--- src/rtl/uart_pixel_packer.sv ---
// Packs UART bytes into RGB565 pixels, buffers them in a small FIFO and issues
// them to the SDRAM writer in bursts, with frame-done and overflow flags.
module uart_pixel_packer #(
  parameter int PixelBitWidth    = 16,
  parameter int BurstLengthSDRAM = 8,
  parameter int FifoDepth        = 16,
  parameter int FrameWidth       = 640,
  parameter int FrameHeight      = 480
) (
  input  logic                             CLK,
  input  logic                             RST,
  input  logic                             i_rx_valid,
  input  logic [7:0]                       i_rx_byte,
  input  logic                             i_resync,
  input  logic                             i_clear_ovf,
  input  logic                             i_busy_wr,
  output logic                             o_write_req,
  output logic [PixelBitWidth-1:0]         o_pixel,
  output logic [$clog2(FifoDepth+1)-1:0]   o_fifo_level,
  output logic                             o_overflow,
  output logic                             o_frame_done
);

  localparam int PtrW        = $clog2(FifoDepth);
  localparam int LvlW        = $clog2(FifoDepth + 1);
  localparam int BurstW      = $clog2(BurstLengthSDRAM + 1);
  localparam int FramePixels = FrameWidth * FrameHeight;
  localparam int FrameW      = (FramePixels > 1) ? $clog2(FramePixels) : 1;

  localparam logic [1:0] ST_ISSUE   = 2'd0;
  localparam logic [1:0] ST_WAIT_HI = 2'd1;
  localparam logic [1:0] ST_WAIT_LO = 2'd2;

  logic [PixelBitWidth-1:0] mem [FifoDepth];
  logic [PtrW-1:0]          wr_ptr, rd_ptr;
  logic [LvlW-1:0]          count;
  logic [1:0]               state;
  logic [BurstW-1:0]        burst_cnt;
  logic [FrameW-1:0]        frame_cnt;
  logic                     phase_lsb;
  logic [7:0]               msb_byte;

  logic                     full, empty, pop, push_req, push_ok, ovf_set;
  logic [PixelBitWidth-1:0] push_data;

  // NOTE: every signal written in always_comb gets a default first, so no path leaves it unassigned and no latch is inferred.
  always_comb begin
    full      = 1'b0;
    empty     = 1'b0;
    pop       = 1'b0;
    push_req  = 1'b0;
    push_ok   = 1'b0;
    ovf_set   = 1'b0;
    push_data = {msb_byte, i_rx_byte};

    full     = (count == LvlW'(FifoDepth));
    empty    = (count == '0);
    pop      = (state == ST_ISSUE) && !empty && !i_busy_wr;
    // Resync wins over a same-cycle byte; that byte never reaches the FIFO.
    push_req = i_rx_valid && phase_lsb && !i_resync;
    // A pop in the same cycle frees the slot the push needs.
    push_ok  = push_req && (!full || pop);
    ovf_set  = push_req && !push_ok;
  end

  // NOTE: the pixel storage has no reset; stale contents are unreachable because the pointers and count are reset.
  always_ff @(posedge CLK) begin
    if (push_ok) mem[wr_ptr] <= push_data;
  end

  // NOTE: sequential state uses non-blocking assignments so every register samples pre-edge values.
  always_ff @(posedge CLK or negedge RST) begin
    if (!RST) begin
      phase_lsb    <= 1'b0;
      msb_byte     <= '0;
      wr_ptr       <= '0;
      rd_ptr       <= '0;
      count        <= '0;
      state        <= ST_ISSUE;
      burst_cnt    <= '0;
      frame_cnt    <= '0;
      o_write_req  <= 1'b0;
      o_pixel      <= '0;
      o_overflow   <= 1'b0;
      o_frame_done <= 1'b0;
    end else begin
      if (i_resync) begin
        phase_lsb <= 1'b0;
      end else if (i_rx_valid) begin
        if (!phase_lsb) msb_byte <= i_rx_byte;
        phase_lsb <= !phase_lsb;
      end

      if (push_ok) wr_ptr <= wr_ptr + 1'b1;
      if (pop)     rd_ptr <= rd_ptr + 1'b1;

      case ({push_ok, pop})
        2'b10:   count <= count + 1'b1;
        2'b01:   count <= count - 1'b1;
        default: count <= count;
      endcase

      if (ovf_set)          o_overflow <= 1'b1;
      else if (i_clear_ovf) o_overflow <= 1'b0;

      o_write_req  <= pop;
      o_frame_done <= pop && (frame_cnt == FrameW'(FramePixels - 1));
      if (pop) begin
        o_pixel <= mem[rd_ptr];
        if (frame_cnt == FrameW'(FramePixels - 1)) frame_cnt <= '0;
        else                                         frame_cnt <= frame_cnt + 1'b1;
      end

      // The writer's busy lags its last request, so wait to see it rise and fall.
      case (state)
        ST_ISSUE: begin
          if (pop) begin
            if (burst_cnt == BurstW'(BurstLengthSDRAM - 1)) begin
              burst_cnt <= '0;
              state     <= ST_WAIT_HI;
            end else begin
              burst_cnt <= burst_cnt + 1'b1;
            end
          end
        end
        ST_WAIT_HI: if (i_busy_wr)  state <= ST_WAIT_LO;
        ST_WAIT_LO: if (!i_busy_wr) state <= ST_ISSUE;
        default:    state <= ST_ISSUE;
      endcase
    end
  end

  assign o_fifo_level = count;

endmodule

--- config.mk ---
export PLATFORM = ihp-sg13g2
export DESIGN_NAME = uart_pixel_packer
export DESIGN_NICKNAME = d
export VERILOG_FILES = /design/src/rtl/uart_pixel_packer.sv
export SDC_FILE = /design/constraint.sdc
export NUM_CORES = 1
export LEC_CHECK = 0
export BUFFER_PORTS_ARGS = -buffer_cell sg13g2_buf_4
export CAP_MARGIN = 30
export CORE_MARGIN = 20
export CORE_UTILIZATION = 55
export CTS_BUF_LIST = sg13g2_buf_8
export DETAILED_ROUTE_END_ITERATION = 12
export PLACE_DENSITY = 0.75
export SLEW_MARGIN = 20
export SYNTH_ARGS = -nofsm -noshare
export SYNTH_HDL_FRONTEND = slang
export SYNTH_SLANG_ARGS = --single-unit
--- constraint.sdc ---
create_clock -name CLK -period 1.5 [get_ports CLK]
set_clock_uncertainty 0.15 [all_clocks]
set_input_delay 0.075 -clock CLK [delete_from_list [all_inputs] [get_ports CLK]]
set_output_delay 0.075 -clock CLK [all_outputs]
set_load 0.1 [all_outputs]
--- ihp-sg13g2_excerpts/config.mk ---
# Some lines of ihp-sg13g2/config.mk
# A value set with ?= is a default, which the design's own settings replace.
export DONT_USE_CELLS += \
sg13g2_lgcp_1 \
sg13g2_sighold \
sg13g2_slgcp_1 \
sg13g2_dfrbp_2
export MIN_ROUTING_LAYER    ?= Metal2
export MAX_ROUTING_LAYER    ?= Metal5
--- ihp-sg13g2_excerpts/tech.lef ---
# Some lines of ihp-sg13g2/lef/sg13g2_tech.lef
LAYER Metal2
  TYPE ROUTING ;
  DIRECTION VERTICAL ;
  PITCH 0.48 ;
  WIDTH 0.20 ;
END Metal2
LAYER Metal3
  TYPE ROUTING ;
  DIRECTION HORIZONTAL ;
  PITCH 0.42 ;
  WIDTH 0.20 ;
END Metal3
LAYER Metal4
  TYPE ROUTING ;
  DIRECTION VERTICAL ;
  PITCH 0.48 ;
  WIDTH 0.20 ;
END Metal4
LAYER Metal5
  TYPE ROUTING ;
  DIRECTION HORIZONTAL ;
  PITCH 0.42 ;
  WIDTH 0.20 ;
END Metal5
# Some lines of ihp-sg13g2/lef/sg13g2_stdcell.lef
SITE CoreSite
  CLASS CORE ;
  SIZE 0.48 BY 3.78 ;
END CoreSite
--- ihp-sg13g2_excerpts/setRC.tcl ---
# Some lines of ihp-sg13g2/setRC.tcl
# kohm/um and pF/um, for estimates until the routed wires are extracted.
set_layer_rc -layer Metal2 -resistance 2.53519E-03 -capacitance 1.69121E-04
set_layer_rc -layer Metal3 -resistance 1.54329E-03 -capacitance 1.82832E-04
set_layer_rc -layer Metal4 -resistance 6.31424E-04 -capacitance 1.66454E-04
set_layer_rc -layer Metal5 -resistance 6.84051E-04 -capacitance 8.57431E-05
set_wire_rc -signal -resistance 2.07259E-03 -capacitance 1.73072E-04
set_wire_rc -clock -resistance 2.48603E-03 -capacitance 1.44812E-04
--- ihp-sg13g2_excerpts/cells.lib ---
/* Excerpt of the cell library that the flow read, with its values unchanged. It holds, for a
   selection of cell families, the type with the most instances after synthesis of run 1. It also
   covers part of the worst setup path after synthesis of run 1. Some of that path's arcs have their
   delay table, with only the index points near the path's slews and loads. Of an arc's conditions,
   only those that set its delay on the path are kept. Other cells, attributes and tables are
   omitted. */
/* ihp-sg13g2/lib/sg13g2_stdcell_typ_1p20V_25C.lib */
library (sg13g2_stdcell_typ_1p20V_25C) {
  delay_model : table_lookup;
  capacitive_load_unit (1,pf);
  leakage_power_unit : "1pW";
  time_unit : "1ns";
  voltage_unit : "1V";
  input_threshold_pct_fall : 50;
  input_threshold_pct_rise : 50;
  nom_temperature : 25;
  nom_voltage : 1.2;
  output_threshold_pct_fall : 50;
  output_threshold_pct_rise : 50;
  slew_lower_threshold_pct_fall : 20;
  slew_lower_threshold_pct_rise : 20;
  slew_upper_threshold_pct_fall : 80;
  slew_upper_threshold_pct_rise : 80;
  operating_conditions (sg13g2_stdcell_typ_1p20V_25C) {
    process : 1;
    temperature : 25;
    voltage : 1.2;
  }
  lu_table_template (TIMING_DELAY_7x7ds1) {
    variable_1 : input_net_transition;
    variable_2 : total_output_net_capacitance;
  }
  cell (sg13g2_and2_2) {
    area : 10.8864;
    pin (X) {
      direction : "output";
      function : "(A*B)";
      max_capacitance : 0.6;
      timing () {
        related_pin : "B";
        timing_sense : positive_unate;
        timing_type : combinational;
        cell_rise (TIMING_DELAY_7x7ds1) {
          index_1 ("0.0186, 0.0966");
          index_2 ("0.001, 0.0468");
          values ( \
            "0.0863817, 0.164218", \
            "0.119986, 0.198528" \
          );
        }
      }
    }
    pin (A) {
      direction : "input";
      capacitance : 0.00253864;
    }
    pin (B) {
      direction : "input";
      capacitance : 0.00255322;
    }
  }
  cell (sg13g2_buf_16) {
    area : 45.36;
    pin (X) {
      direction : "output";
      function : "A";
      max_capacitance : 4.8;
      timing () {
        related_pin : "A";
        timing_sense : positive_unate;
        timing_type : combinational;
        cell_fall (TIMING_DELAY_7x7ds1) {
          index_1 ("0.0186, 0.0966, 0.174");
          index_2 ("0.001, 0.3744");
          values ( \
            "0.0631229, 0.12956", \
            "0.100157, 0.167888", \
            "0.124746, 0.194519" \
          );
        }
      }
    }
    pin (A) {
      direction : "input";
      capacitance : 0.0170499;
    }
  }
  cell (sg13g2_buf_8) {
    area : 23.5872;
    cell_leakage_power : 692.69;
    pin (X) {
      direction : "output";
      function : "A";
      max_capacitance : 2.4;
      timing () {
        related_pin : "A";
        timing_sense : positive_unate;
        timing_type : combinational;
        cell_fall (TIMING_DELAY_7x7ds1) {
          index_1 ("0.0966, 0.174");
          index_2 ("0.001, 0.1872");
          values ( \
            "0.100198, 0.166951", \
            "0.124937, 0.193854" \
          );
        }
      }
    }
    pin (A) {
      direction : "input";
      capacitance : 0.00856578;
    }
  }
  cell (sg13g2_dfrbpq_1) {
    area : 48.9888;
    cell_leakage_power : 510.516;
    pin (Q) {
      direction : "output";
      function : "IQ";
      max_capacitance : 0.3;
      timing () {
        related_pin : "CLK";
        timing_sense : non_unate;
        timing_type : rising_edge;
        cell_rise (TIMING_DELAY_7x7ds1) {
          index_1 ("0.0186, 0.0966");
          index_2 ("0.039, 0.0648, 0.108");
          values ( \
            "0.264872, 0.336742, 0.456284", \
            "0.303134, 0.374646, 0.494267" \
          );
        }
      }
    }
    pin (CLK) {
      direction : "input";
      capacitance : 0.00276968;
    }
    pin (D) {
      direction : "input";
      capacitance : 0.00141962;
    }
    pin (RESET_B) {
      direction : "input";
      capacitance : 0.00508666;
    }
    ff (IQ,IQN) {
      clear : "RESET_B'";
      clocked_on : "CLK";
      next_state : "D";
    }
  }
  cell (sg13g2_mux2_1) {
    area : 18.144;
    cell_leakage_power : 246.339;
    pin (X) {
      direction : "output";
      function : "(!S*A0)+(S*A1)";
      max_capacitance : 0.3;
      timing () {
        related_pin : "S";
        timing_sense : negative_unate;
        timing_type : combinational;
        when : "(A0 * !A1)";
        cell_rise (TIMING_DELAY_7x7ds1) {
          index_1 ("0.0186, 0.0966, 0.174");
          index_2 ("0.001, 0.0234");
          values ( \
            "0.115562, 0.184804", \
            "0.148863, 0.218209", \
            "0.169573, 0.238893" \
          );
        }
      }
    }
    pin (A0) {
      direction : "input";
      capacitance : 0.00278055;
    }
    pin (A1) {
      direction : "input";
      capacitance : 0.00288461;
    }
    pin (S) {
      direction : "input";
      capacitance : 0.00505031;
    }
  }
  cell (sg13g2_nand4_1) {
    area : 10.8864;
    pin (Y) {
      direction : "output";
      function : "!(A*B*C*D)";
      max_capacitance : 0.3;
      timing () {
        related_pin : "D";
        timing_sense : negative_unate;
        timing_type : combinational;
        cell_fall (TIMING_DELAY_7x7ds1) {
          index_1 ("0.0186, 0.0966, 0.174");
          index_2 ("0.001, 0.0234, 0.039");
          values ( \
            "0.0829563, 0.26089, 0.383439", \
            "0.108794, 0.289985, 0.412895", \
            "0.1265, 0.313436, 0.436884" \
          );
        }
      }
    }
    pin (A) {
      direction : "input";
      capacitance : 0.00287103;
    }
    pin (B) {
      direction : "input";
      capacitance : 0.00301034;
    }
    pin (C) {
      direction : "input";
      capacitance : 0.00302907;
    }
    pin (D) {
      direction : "input";
      capacitance : 0.00299934;
    }
  }
  cell (sg13g2_nor4_2) {
    area : 21.7728;
    pin (Y) {
      direction : "output";
      function : "!(A+B+C+D)";
      max_capacitance : 0.6;
      timing () {
        related_pin : "D";
        timing_sense : negative_unate;
        timing_type : combinational;
        cell_fall (TIMING_DELAY_7x7ds1) {
          index_1 ("0.0186, 0.0966");
          index_2 ("0.001, 0.0468, 0.078");
          values ( \
            "0.023581, 0.0761434, 0.110627", \
            "0.047281, 0.122949, 0.160202" \
          );
        }
      }
    }
    pin (A) {
      direction : "input";
      capacitance : 0.00575888;
    }
    pin (B) {
      direction : "input";
      capacitance : 0.00571716;
    }
    pin (C) {
      direction : "input";
      capacitance : 0.00567206;
    }
    pin (D) {
      direction : "input";
      capacitance : 0.00553397;
    }
  }
}
**After elaboration in Yosys (flattened, before gate mapping)**

Memories as Yosys holds them, arrays and structs flattened. A register that Yosys moved wholly into a read port is not among the register bits.
Index checks and enable logic that the tools add are counted.
W data, S select, Z words.

- Bits in registers: 50
- RAM bits: 256
- Output and inout bits: 24
- Input port bits: 14
- Memories: 1

- Equal/unequal tests: 11
- Reduce and logical (&&, ||, !) cells: 23
- Add/subtract/negate cells: 6
- Muxes and demuxes: 14
- Bitwise gates (word level): 2

Memories:

| memory | depth | width | read ports | clocked after Yosys merged registers in | write ports | line | RTL |
|---|---|---|---|---|---|---|---|
| mem | 16 | 16 | 1 | 1 | 1 | 34 | `logic [PixelBitWidth-1:0] mem [FifoDepth];` |

Operator list:

| operator | count |
|---|---|
| $add A19 B1 Y19 const B | 1 |
| $eq A19 B19 Y1 const B | 1 |
| $mux W19 | 1 |
| $add A4 B1 Y4 const B | 3 |
| $pmux W5 S2 | 1 |
| $mux W2 | 4 |
| $logic_and A1 B1 Y1 | 7 |
| $logic_not A1 Y1 | 7 |
| $mux W1 | 6 |
| $ne A2 B2 Y1 const B | 3 |
| $pmux W2 S3 | 1 |
| $reduce_bool A2 Y1 | 3 |
| $add A5 B1 Y5 const B | 1 |
| $eq A5 B5 Y1 const B | 1 |
| $logic_not A5 Y1 | 1 |
| $sub A5 B1 Y5 const B | 1 |
| $eq A2 B1 Y1 const B | 2 |
| $eq A2 B2 Y1 const B | 2 |
| $eq A4 B3 Y1 const B | 1 |
| $mux W4 | 1 |
| $reduce_and A4 Y1 | 1 |
| $reduce_and A3 Y1 | 1 |
| $logic_not A2 Y1 | 1 |
| $ne A2 B1 Y1 const B | 1 |
| 3 further kinds | 4 |

**Depth between registers and ports, before layout**

Gate-level depths: netlist of run 1.

- Depth after elaboration: 9
- Mapped depth: 9

**Worst setup path before layout of run 1**

OpenSTA, ideal clock, no wires.

- Path type: register -> register
- Start point: reg count[1], in the netlist o_fifo_level[1]
- End point: mem mem[3][0]
- Slack: -0.242 ns
- Library setup time: 0.118 ns
- Arrival time: 1.475 ns
- Stages on the path, launching flop included: 10
- Required time: 1.232 ns
- Path buffers: 4
- Cell sequence: dfrbpq_1 > buf_4 > nor4_2 > nand3_1 > and2_2 > buf_8 > nand4_1 > buf_8 > buf_16 > mux2_1

- Word-level cells in the longest chain between the ends: 8
- Elaborated cells on any way between the ends: 10
- Those cells by class: 1 x eq/ne; 2 x mux; 7 x reduce/logical

Ends and longest elaborated chain:

| what | line | RTL |
|---|---|---|
| start: declaration | 36 | `logic [LvlW-1:0] count;` |
| start signal: assignment | 98 | `2'b10: count <= count + 1'b1;` |
| start signal: assignment | 99 | `2'b01: count <= count - 1'b1;` |
| start signal: assignment | 100 | `default: count <= count;` |
| $logic_not A5 Y1 | 57 | `empty = (count == '0);` |
| $logic_not A1 Y1 | 58 | `pop = (state == ST_ISSUE) && !empty && !i_busy_wr;` |
| $logic_and A1 B1 Y1 (2 in series) | 58 |  |
| $logic_or A1 B1 Y1 (*) | 62 | `push_ok = push_req && (!full \|\| pop);` |
| $logic_and A1 B1 Y1 (*) | 62 |  |
| $mux W1 (*) | 68 | `if (push_ok) mem[wr_ptr] <= push_data;` |
| $mux W1 (implied by the code) (*) | 68 |  |
| end: declaration | 34 |  |

Mark *: on every way between the ends. The rest lies on a longest branch, timed or not.

**Worst setup path in the final report of run 1**

- Start point: reg state[1]
- End point: mem mem[4][12]

- Word-level cells in the longest chain between the ends: 7

Ends and longest elaborated chain:

| what | line | RTL |
|---|---|---|
| start: declaration | 37 | `logic [1:0] state;` |
| start signal: assignment | 79 | `state <= ST_ISSUE;` |
| start signal: assignment | 120 | `state <= ST_WAIT_HI;` |
| start signal: assignment | 126 | `ST_WAIT_HI: if (i_busy_wr) state <= ST_WAIT_LO;` |
| $logic_not A2 Y1 | 58 |  |
| $logic_and A1 B1 Y1 (2 in series) | 58 |  |
| $logic_or A1 B1 Y1 | 62 |  |
| $logic_and A1 B1 Y1 | 62 |  |
| $mux W1 | 68 |  |
| $mux W1 (implied by the code) | 68 |  |

No other way between the ends.

**The excerpt's cells in the synthesized netlist of run 1**

Instances and area:

| cell | count | area of all instances (um2) |
|---|---|---|
| dfrbpq_1 | 322 | 15774.4 |
| mux2_1 | 275 | 4989.6 |
| buf_8 | 28 | 660.4 |
| nand4_1 | 12 | 130.6 |
| buf_16 | 8 | 362.9 |
| and2_2 | 2 | 21.8 |
| nor4_2 | 1 | 21.8 |
| types not in the excerpt (30) | 346 | 5382.6 |
| all cells | 994 | 27344.1 |

**Cell delays on the worst setup path before layout of run 1**

OpenSTA, ideal clock, no wires.

- Path type: register -> register
- Launch clock arrival: 0.0000 ns

Arc by arc:

| cell | arc | edges | input transition (ns) | fanout | load capacitance (pF) | cell delay (ns) |
|---|---|---|---|---|---|---|
| dfrbpq_1 | CLK -> Q | rise -> rise | 0.0000 | 2 | 0.1039 | 0.4358 |
| buf_4 | A -> X | rise -> rise | 0.4256 | 7 | 0.0255 | 0.2290 |
| nor4_2 | D -> Y | rise -> fall | 0.0593 | 2 | 0.0058 | 0.0427 |
| nand3_1 | B -> Y | fall -> rise | 0.1011 | 2 | 0.0061 | 0.0764 |
| and2_2 | B -> X | rise -> rise | 0.0571 | 2 | 0.0174 | 0.1310 |
| buf_8 | A -> X | rise -> rise | 0.0537 | 10 | 0.0307 | 0.0846 |
| nand4_1 | D -> Y | rise -> fall | 0.0302 | 1 | 0.0084 | 0.1459 |
| buf_8 | A -> X | fall -> fall | 0.1336 | 7 | 0.0468 | 0.1287 |
| buf_16 | A -> X | fall -> fall | 0.0368 | 10 | 0.0500 | 0.0805 |
| mux2_1 | S -> X | fall -> rise | 0.0259 | 1 | 0.0014 | 0.1199 |

- Arrival time: 1.4746 ns
- Required time: 1.2322 ns
- Slack: -0.2424 ns

==> flow_metrics.env, run 1 <==
export IMPL_rsz0062_at_grt="yes"
export IMPL_layout_common_cells="317 x dfrbpq_1, 275 x mux2_1, 256 x tiehi, 90 x buf_8, 85 x buf_1"
export IMPL_end_kind="flop"
export IMPL_fin_crit_sh_pct=103
export IMPL_clk_latency_ps=300
export IMPL_final_layout_size_suffix_gt1_share_pct=15.8
export IMPL_hpwl_um=32600
export IMPL_synth_top_area_cell="dfrbpq_1"
export IMPL_fmax_ghz=0.649
export IMPL_layout_commonest_cell="dfrbpq_1"
export IMPL_leakage_nw=1290
export IMPL_antenna_found_initial=0
export IMPL_areaGrowthSynthToFinish_pct=17.4
export IMPL_critPathMaxFanout=7
export IMPL_synth_warnings=1
export IMPL_status="complete, but fails checks"
export IMPL_place_congestion=0.471
export IMPL_p_per_area_nw_per_um2=802
export IMPL_maxCapViolCount=0
export IMPL_drv_fanout=0
export IMPL_synth_avg_cell_area_um2=27.5
export IMPL_hold_viol_final=0
export IMPL_cts_sinks=322
export IMPL_grt_overflow=0
export IMPL_h_tree_depth=3
export IMPL_ys_ff_latch=322
export IMPL_ir_drop_uv=13900
export IMPL_holdWs_ps=65.8
export IMPL_p_total_mw=25.7
export IMPL_seq_area_frac_synth_pct=57.7
export IMPL_reg2reg_to="mem[4][12]$_DFFE_PP_"
export IMPL_detail_route_wirelength_um=45500
export IMPL_worst_r2r_path_depth=8
export IMPL_critPathKind="reg2reg"
export IMPL_taps=0
export IMPL_reg2reg_from="state[1]$_DFFE_PN0P_"
export IMPL_cts_root_buf="buf_8"
export IMPL_post_route_min_period_ps=1540
export IMPL_maxSlewViolCount=0
export IMPL_synthCells=994
export IMPL_n_antenna_cell=0
export IMPL_cp_startpoint="state[1]$_DFFE_PN0P_"
export IMPL_ys_top_cells_by_area="dfrbpq_1 58%, mux2_1 18%, mux4_1 8.9%"
export IMPL_vias=8637
export IMPL_hp_start="i_busy_wr"
export IMPL_start_util_pct=56.0
export IMPL_cp_required_ps=1530
export IMPL_fin_util_pct=65.7
export IMPL_holdPathEnd="burst_cnt[3]$_DFFE_PN0P_"
export IMPL_relSlewSlack_pct=89.1
export IMPL_min_path_type="in2reg"
export IMPL_grt_pass1_wl_um=68400
export IMPL_grt_pass1_vias=9359
export IMPL_die_area_um2=69200
export IMPL_num_io_pins=38
export IMPL_num_rows=58
export IMPL_arrival_ps=1570
export IMPL_violations="setup timing"
export IMPL_drtAntennaViolNets=0
export IMPL_ys_flop_type="dfrbpq_1"
export IMPL_grt_max_degree=9
export IMPL_worstMarginPinSlew_ps=273
export IMPL_io_buffers=37
export IMPL_place_inst=1337
export IMPL_core_um2=48800
export IMPL_synthesis_area_um2=27300
export IMPL_chipHeight_um=263
export IMPL_wl_per_cell_um=31.6
export IMPL_cts_buffers=50
export IMPL_start_kind="flop"
export IMPL_reg2reg_slack_ps=-40
export IMPL_n_fill_cell=2088
export IMPL_grt_usage_pct=8.52
export IMPL_path_clk_slew_ps=30
export IMPL_fin_cells=1443
export IMPL_setup_viol=23
export IMPL_clk_path_buf_depth=3
export IMPL_via_per_inst=5.99
export IMPL_drt_drc_violations_left=0
export IMPL_fin_ws_ps=-41.3
export IMPL_fp_dieW_um=263
export IMPL_synth_top_cell_area_share_pct=57.7
export IMPL_layout_nets=1451
export IMPL_drt_initial_drc_count=339
export IMPL_cts_tree="done"
export IMPL_synthDistinctLibCells=37
export IMPL_hold_path_cell_count=6
export IMPL_dr_pass1_iters=4
==> power breakdown <==
group	switching, mW	internal (mW)
clock network	2.16	2.81
registers	0.666	13.8
logic	2.72	3.62
total	5.54	20.2
==> kinds of logic after synthesis <==
group,count (synthesis),share of synthesized area [%]
buf+inv,115,6.77
other cells,1,0.0265
flops,322,57.7
mux,345,27.6
simple gates,115,3.99
compound gates,65,2.27
xor+xnor,31,1.65
==> metrics by stage <==
| step | setup slack, ps | setup TNS, ps | cell area, um^2 |
|---|---|---|---|
| 6_report | -41.3 | -489 | 32100 |
| 5_1_grt | -144 | -13950 | 32100 |
| 4_1_cts | -7.69 | -54.4 | 31300 |
| 3_5_place_dp | -108 | -2560 | 29500 |
| 3_3_place_gp | -135 | -2290 | 29500 |
| 2_1_floorplan | -28.2 | -4230 | 29400 |
==> cell type report <==
cell class / count / area (um^2) / share of cell area, %
sequential: 322 / 15800 / 49.2
multi-input combinational: 556 / 9730 / 30.3
timing repair buffer: 244 / 3320 / 10.3
tie: 256 / 1860 / 5.79
clock buffer: 57 / 1340 / 4.19
inverter: 7 / 49.0 / 0.153
clock inverter: 1 / 18.1 / 0.0565
==> how the worst max path moves through the flow <==
stage | endpoint | slack (ps) | cells after the start
finish | mem[4][12]$_DFFE_PP_ | -40 | 8
global route | mem[4][7]$_DFFE_PP_ | -140 | 8
CTS | mem[8][9]$_DFFE_PP_ | -8 | 7
global placement | mem[13][13]$_DFFE_PP_ | -130 | 7
floorplan | mem[12][10]$_DFFE_PP_ | -30 | 9
detailed placement | mem[13][13]$_DFFE_PP_ | -110 | 7
==> cells in the mapped netlist (2+ instances only) <==
cell type / count
a21oi_1: 20
and2_1: 4
nand4_1: 12
buf_2: 14
mux2_1: 275
a22oi_1: 18
dlygate4sd2_1: 7
buf_4: 25
mux4_1: 64
and2_2: 2
nand3_1: 20
nor2b_1: 21
inv_4: 2
buf_8: 28
nand2_1: 13
xnor2_1: 24
mux2_2: 6
and3_1: 3
o21ai_1: 27
buf_1: 26
inv_1: 5
buf_16: 8
nor2_2: 2
nor2_1: 13
nand2b_1: 8
xor2_1: 7
nor3_1: 8
and4_1: 2
dfrbpq_1: 322
==> worst max-delay path, cell delays in order, from the launching register on <==
cell,delay (ps)
dfrbpq_1,180
or3_1,170
nand3_1,60
and2_2,180
buf_1,140
nand3_1,140
buf_2,150
buf_8,110
mux2_1,140
==> what timing repair did <==
item	CTS	global route
setup buffers	13	25
cloned	0	0
hold buffers	13	0
resized for setup	23	74
endpoints found under the hold margin	63	0
setup endpoints to repair	120	276
pin swaps	5	6
==> layer usage <==
metal	up-vias	track usage (%)	part of all wire (%)	wire length (um)
Metal5	-	0	0.013	6
Metal4	2	0.0189	1.6	747
Metal2	3953	21.4	55	25100
Metal1	4569	-	-	-
Metal3	113	13.5	43	19700
==> sequential cells by signal, indices dropped and copies added, names as in the netlist, 2 cells and up <==
register / flops
msb_byte: 8
o_fifo_level: 5
rd_ptr: 4
frame_cnt: 19
wr_ptr: 4
state: 2
mem: 256
burst_cnt: 4
o_pixel: 16
Power figures use the tool's default switching activity.
==> run 2: changes to the inputs <==
--- a/config.mk
+++ b/config.mk
@@ -12,6 +12,7 @@
 export CTS_BUF_LIST = sg13g2_buf_8
 export DETAILED_ROUTE_END_ITERATION = 12
 export PLACE_DENSITY = 0.75
+export RECOVER_POWER = 25
 export SLEW_MARGIN = 20
 export SYNTH_ARGS = -nofsm -noshare
 export SYNTH_HDL_FRONTEND = slang
==> flow_metrics.env, run 2 (same netlist as run 1, synthesis figures left out) <==
export IMPL_crit_buf_inv=3
export IMPL_min_path_type="in2reg"
export IMPL_relSlewSlack_pct=89.1
export IMPL_cts_buffers=50
export IMPL_vias=8620
export IMPL_clk_latency_ps=300
export IMPL_grt_pass1_wl_um=68400
export IMPL_start_util_pct=56.0
export IMPL_grt_pass1_vias=9359
export IMPL_end_kind="flop"
export IMPL_drt_drc_violations_left=0
export IMPL_grt_overflow=0
export IMPL_n_fill_cell=2090
export IMPL_final_layout_size_suffix_gt1_share_pct=15.7
export IMPL_worstMarginPinSlew_ps=274
export IMPL_grt_usage_pct=8.52
export IMPL_cp_cell_sequence="or3_1, nand3_1, and2_2, buf_1, nand3_1, buf_2, buf_8, mux2_1"
export IMPL_critPathKind="reg2reg"
export IMPL_drv_fanout=0
export IMPL_layout_commonest_cell="dfrbpq_1"
export IMPL_fin_util_pct=65.7
export IMPL_fin_crit_sh_pct=103
export IMPL_place_congestion=0.471
export IMPL_leakage_nw=1290
export IMPL_hold_viol_final=0
export IMPL_post_place_ws_ps=-108
export IMPL_max_stage_delay_ps=180
export IMPL_num_rows=58
export IMPL_die_area_um2=69200
export IMPL_ir_drop_uv=13900
export IMPL_setup_viol=23
export IMPL_io_buffers=37
export IMPL_pwr_share_comb_pct=24.6
export IMPL_status="complete, but fails checks"
export IMPL_critPathMaxFanout=7
export IMPL_maxSlewViolCount=0
export IMPL_grt_max_degree=9
export IMPL_p_per_area_nw_per_um2=802
export IMPL_rsz0062_at_grt="yes"
export IMPL_wl_per_cell_um=31.5
export IMPL_core_um2=48800
export IMPL_top_regs="mem: 256 flops, frame_cnt: 19 flops, o_pixel: 16 flops"
export IMPL_drtAntennaViolNets=0
export IMPL_post_route_min_period_ps=1550
export IMPL_violations="setup timing"
export IMPL_arrival_ps=1570
export IMPL_fin_cells=1443
export IMPL_place_inst=1337
export IMPL_antenna_found_initial=0
export IMPL_maxCapViolCount=0
export IMPL_chipHeight_um=263
export IMPL_fin_ws_ps=-45.0
export IMPL_dr_pass1_iters=4
export IMPL_critPathSlowestCell="dfrbpq_1"
export IMPL_power_frac_clock_pct=19.3
export IMPL_fmax_ghz=0.647
export IMPL_p_sw_share_pct=21.5
export IMPL_h_tree_depth=3
export IMPL_hpwl_um=32600
export IMPL_path_delay_family="simple AND/OR/NAND/NOR gates"
export IMPL_detail_route_wirelength_um=45500
export IMPL_largest_reg_flops=256
export IMPL_drt_initial_drc_count=343
export IMPL_areaGrowthSynthToFinish_pct=17.3
export IMPL_fp_dieW_um=263
export IMPL_p_total_mw=25.7
export IMPL_start_kind="flop"
export IMPL_power_frac_seq_pct=56.1
export IMPL_cp_required_ps=1530
export IMPL_crit_path_frequent_cell="nand3_1"
export IMPL_taps=0
export IMPL_cts_sinks=322
export IMPL_num_io_pins=38
export IMPL_clk_path_buf_depth=3
export IMPL_path_clk_slew_ps=30
export IMPL_p_sw_mw=5.54
export IMPL_n_antenna_cell=0
export IMPL_regMostFlops="mem"
export IMPL_p_int_mw=20.2
export IMPL_cts_root_buf="buf_8"
export IMPL_via_per_inst=5.97
export IMPL_layout_nets=1451
export IMPL_cts_tree="done"
export IMPL_layout_common_cells="317 x dfrbpq_1, 275 x mux2_1, 256 x tiehi, 90 x buf_8, 87 x buf_1"
-- run 2: cell count changes in the layout (fill, tap and decap cells not counted) --
cell and change:
buf_1 +2, buf_2 -1, buf_4 -1
-- run 2: power by group through the flow --
stage / clock network, mW / logic (mW) / registers [mW]
6_report: 4.97 / 6.33 / 14.4
5_1_grt: 5.31 / 6.70 / 14.6
4_1_cts: 5.00 / 6.23 / 14.4
3_5_place_dp: 0 / 6.16 / 14.6
3_3_place_gp: 0 / 6.10 / 14.5
2_1_floorplan: 0 / 4.56 / 14.8
-- run 2: final cells by class --
| cell class | instances | area (um^2) | share of cell area [%] |
|---|---|---|---|
| Inverter | 7 | 49.0 | 0.153 |
| Clock inverter | 1 | 18.1 | 0.0565 |
| Multi-Input combinational cell | 556 | 9730 | 30.3 |
| Tie cell | 256 | 1860 | 5.79 |
| Timing Repair Buffer | 244 | 3310 | 10.3 |
| Clock buffer | 57 | 1340 | 4.19 |
| Sequential cell | 322 | 15800 | 49.2 |
-- run 2: timing repair --
| action | CTS | global route |
|---|---|---|
| setup endpoints to repair | 120 | 276 |
| gates resized for setup | 23 | 74 |
| hold endpoints to repair | 63 | 0 |
| setup buffers | 13 | 25 |
| pin swaps | 5 | 6 |
| hold buffers | 13 | 0 |
-- run 2: layer usage --
layer   wire length (um)  up-vias  part of all wire (%)  global-route usage [%]
Metal1                 -     4569                     -                       -
Metal2             25000     3944                    55                    21.4
Metal3             19700      107                    43                    13.5
Metal4               852        0                   1.9                  0.0189
Metal5                 0        -                     0                       0
-- run 2: tightest hold or removal path: stages --
cell and delay, ps:
buf_4 70, nor3_2 40, o21ai_1 50, buf_4 110, o21ai_1 70, inv_1 30
-- run 2: per-stage QoR --
step	hold WS, ps	cell area, um^2	setup TNS (ps)
4_1_cts	5.39	31300	-54.4
5_1_grt	67.9	32100	-13950
3_5_place_dp	66.8	29500	-2560
3_3_place_gp	64.3	29500	-2290
6_report	66.0	32100	-522
2_1_floorplan	-19.1	29400	-4230
-- run 2: final timing paths --
path | depth (start not counted) | to | start | slack (ps)
worst max-delay path | 8 | mem[4][12]$_DFFE_PP_ | state[1]$_DFFE_PN0P_ | -50
worst min-delay path | 6 | burst_cnt[3]$_DFFE_PN0P_ | i_busy_wr | 70
worst max register to register | 8 | mem[4][12]$_DFFE_PP_ | state[1]$_DFFE_PN0P_ | -50
worst min register to register | 1 | frame_cnt[10]$_DFFE_PN0P_ | frame_cnt[10]$_DFFE_PN0P_ | 120
max in group asynchronous | 4 | frame_cnt[7]$_DFFE_PN0P_ | RST | 330
min in group asynchronous | 3 | burst_cnt[0]$_DFFE_PN0P_ | RST | 500
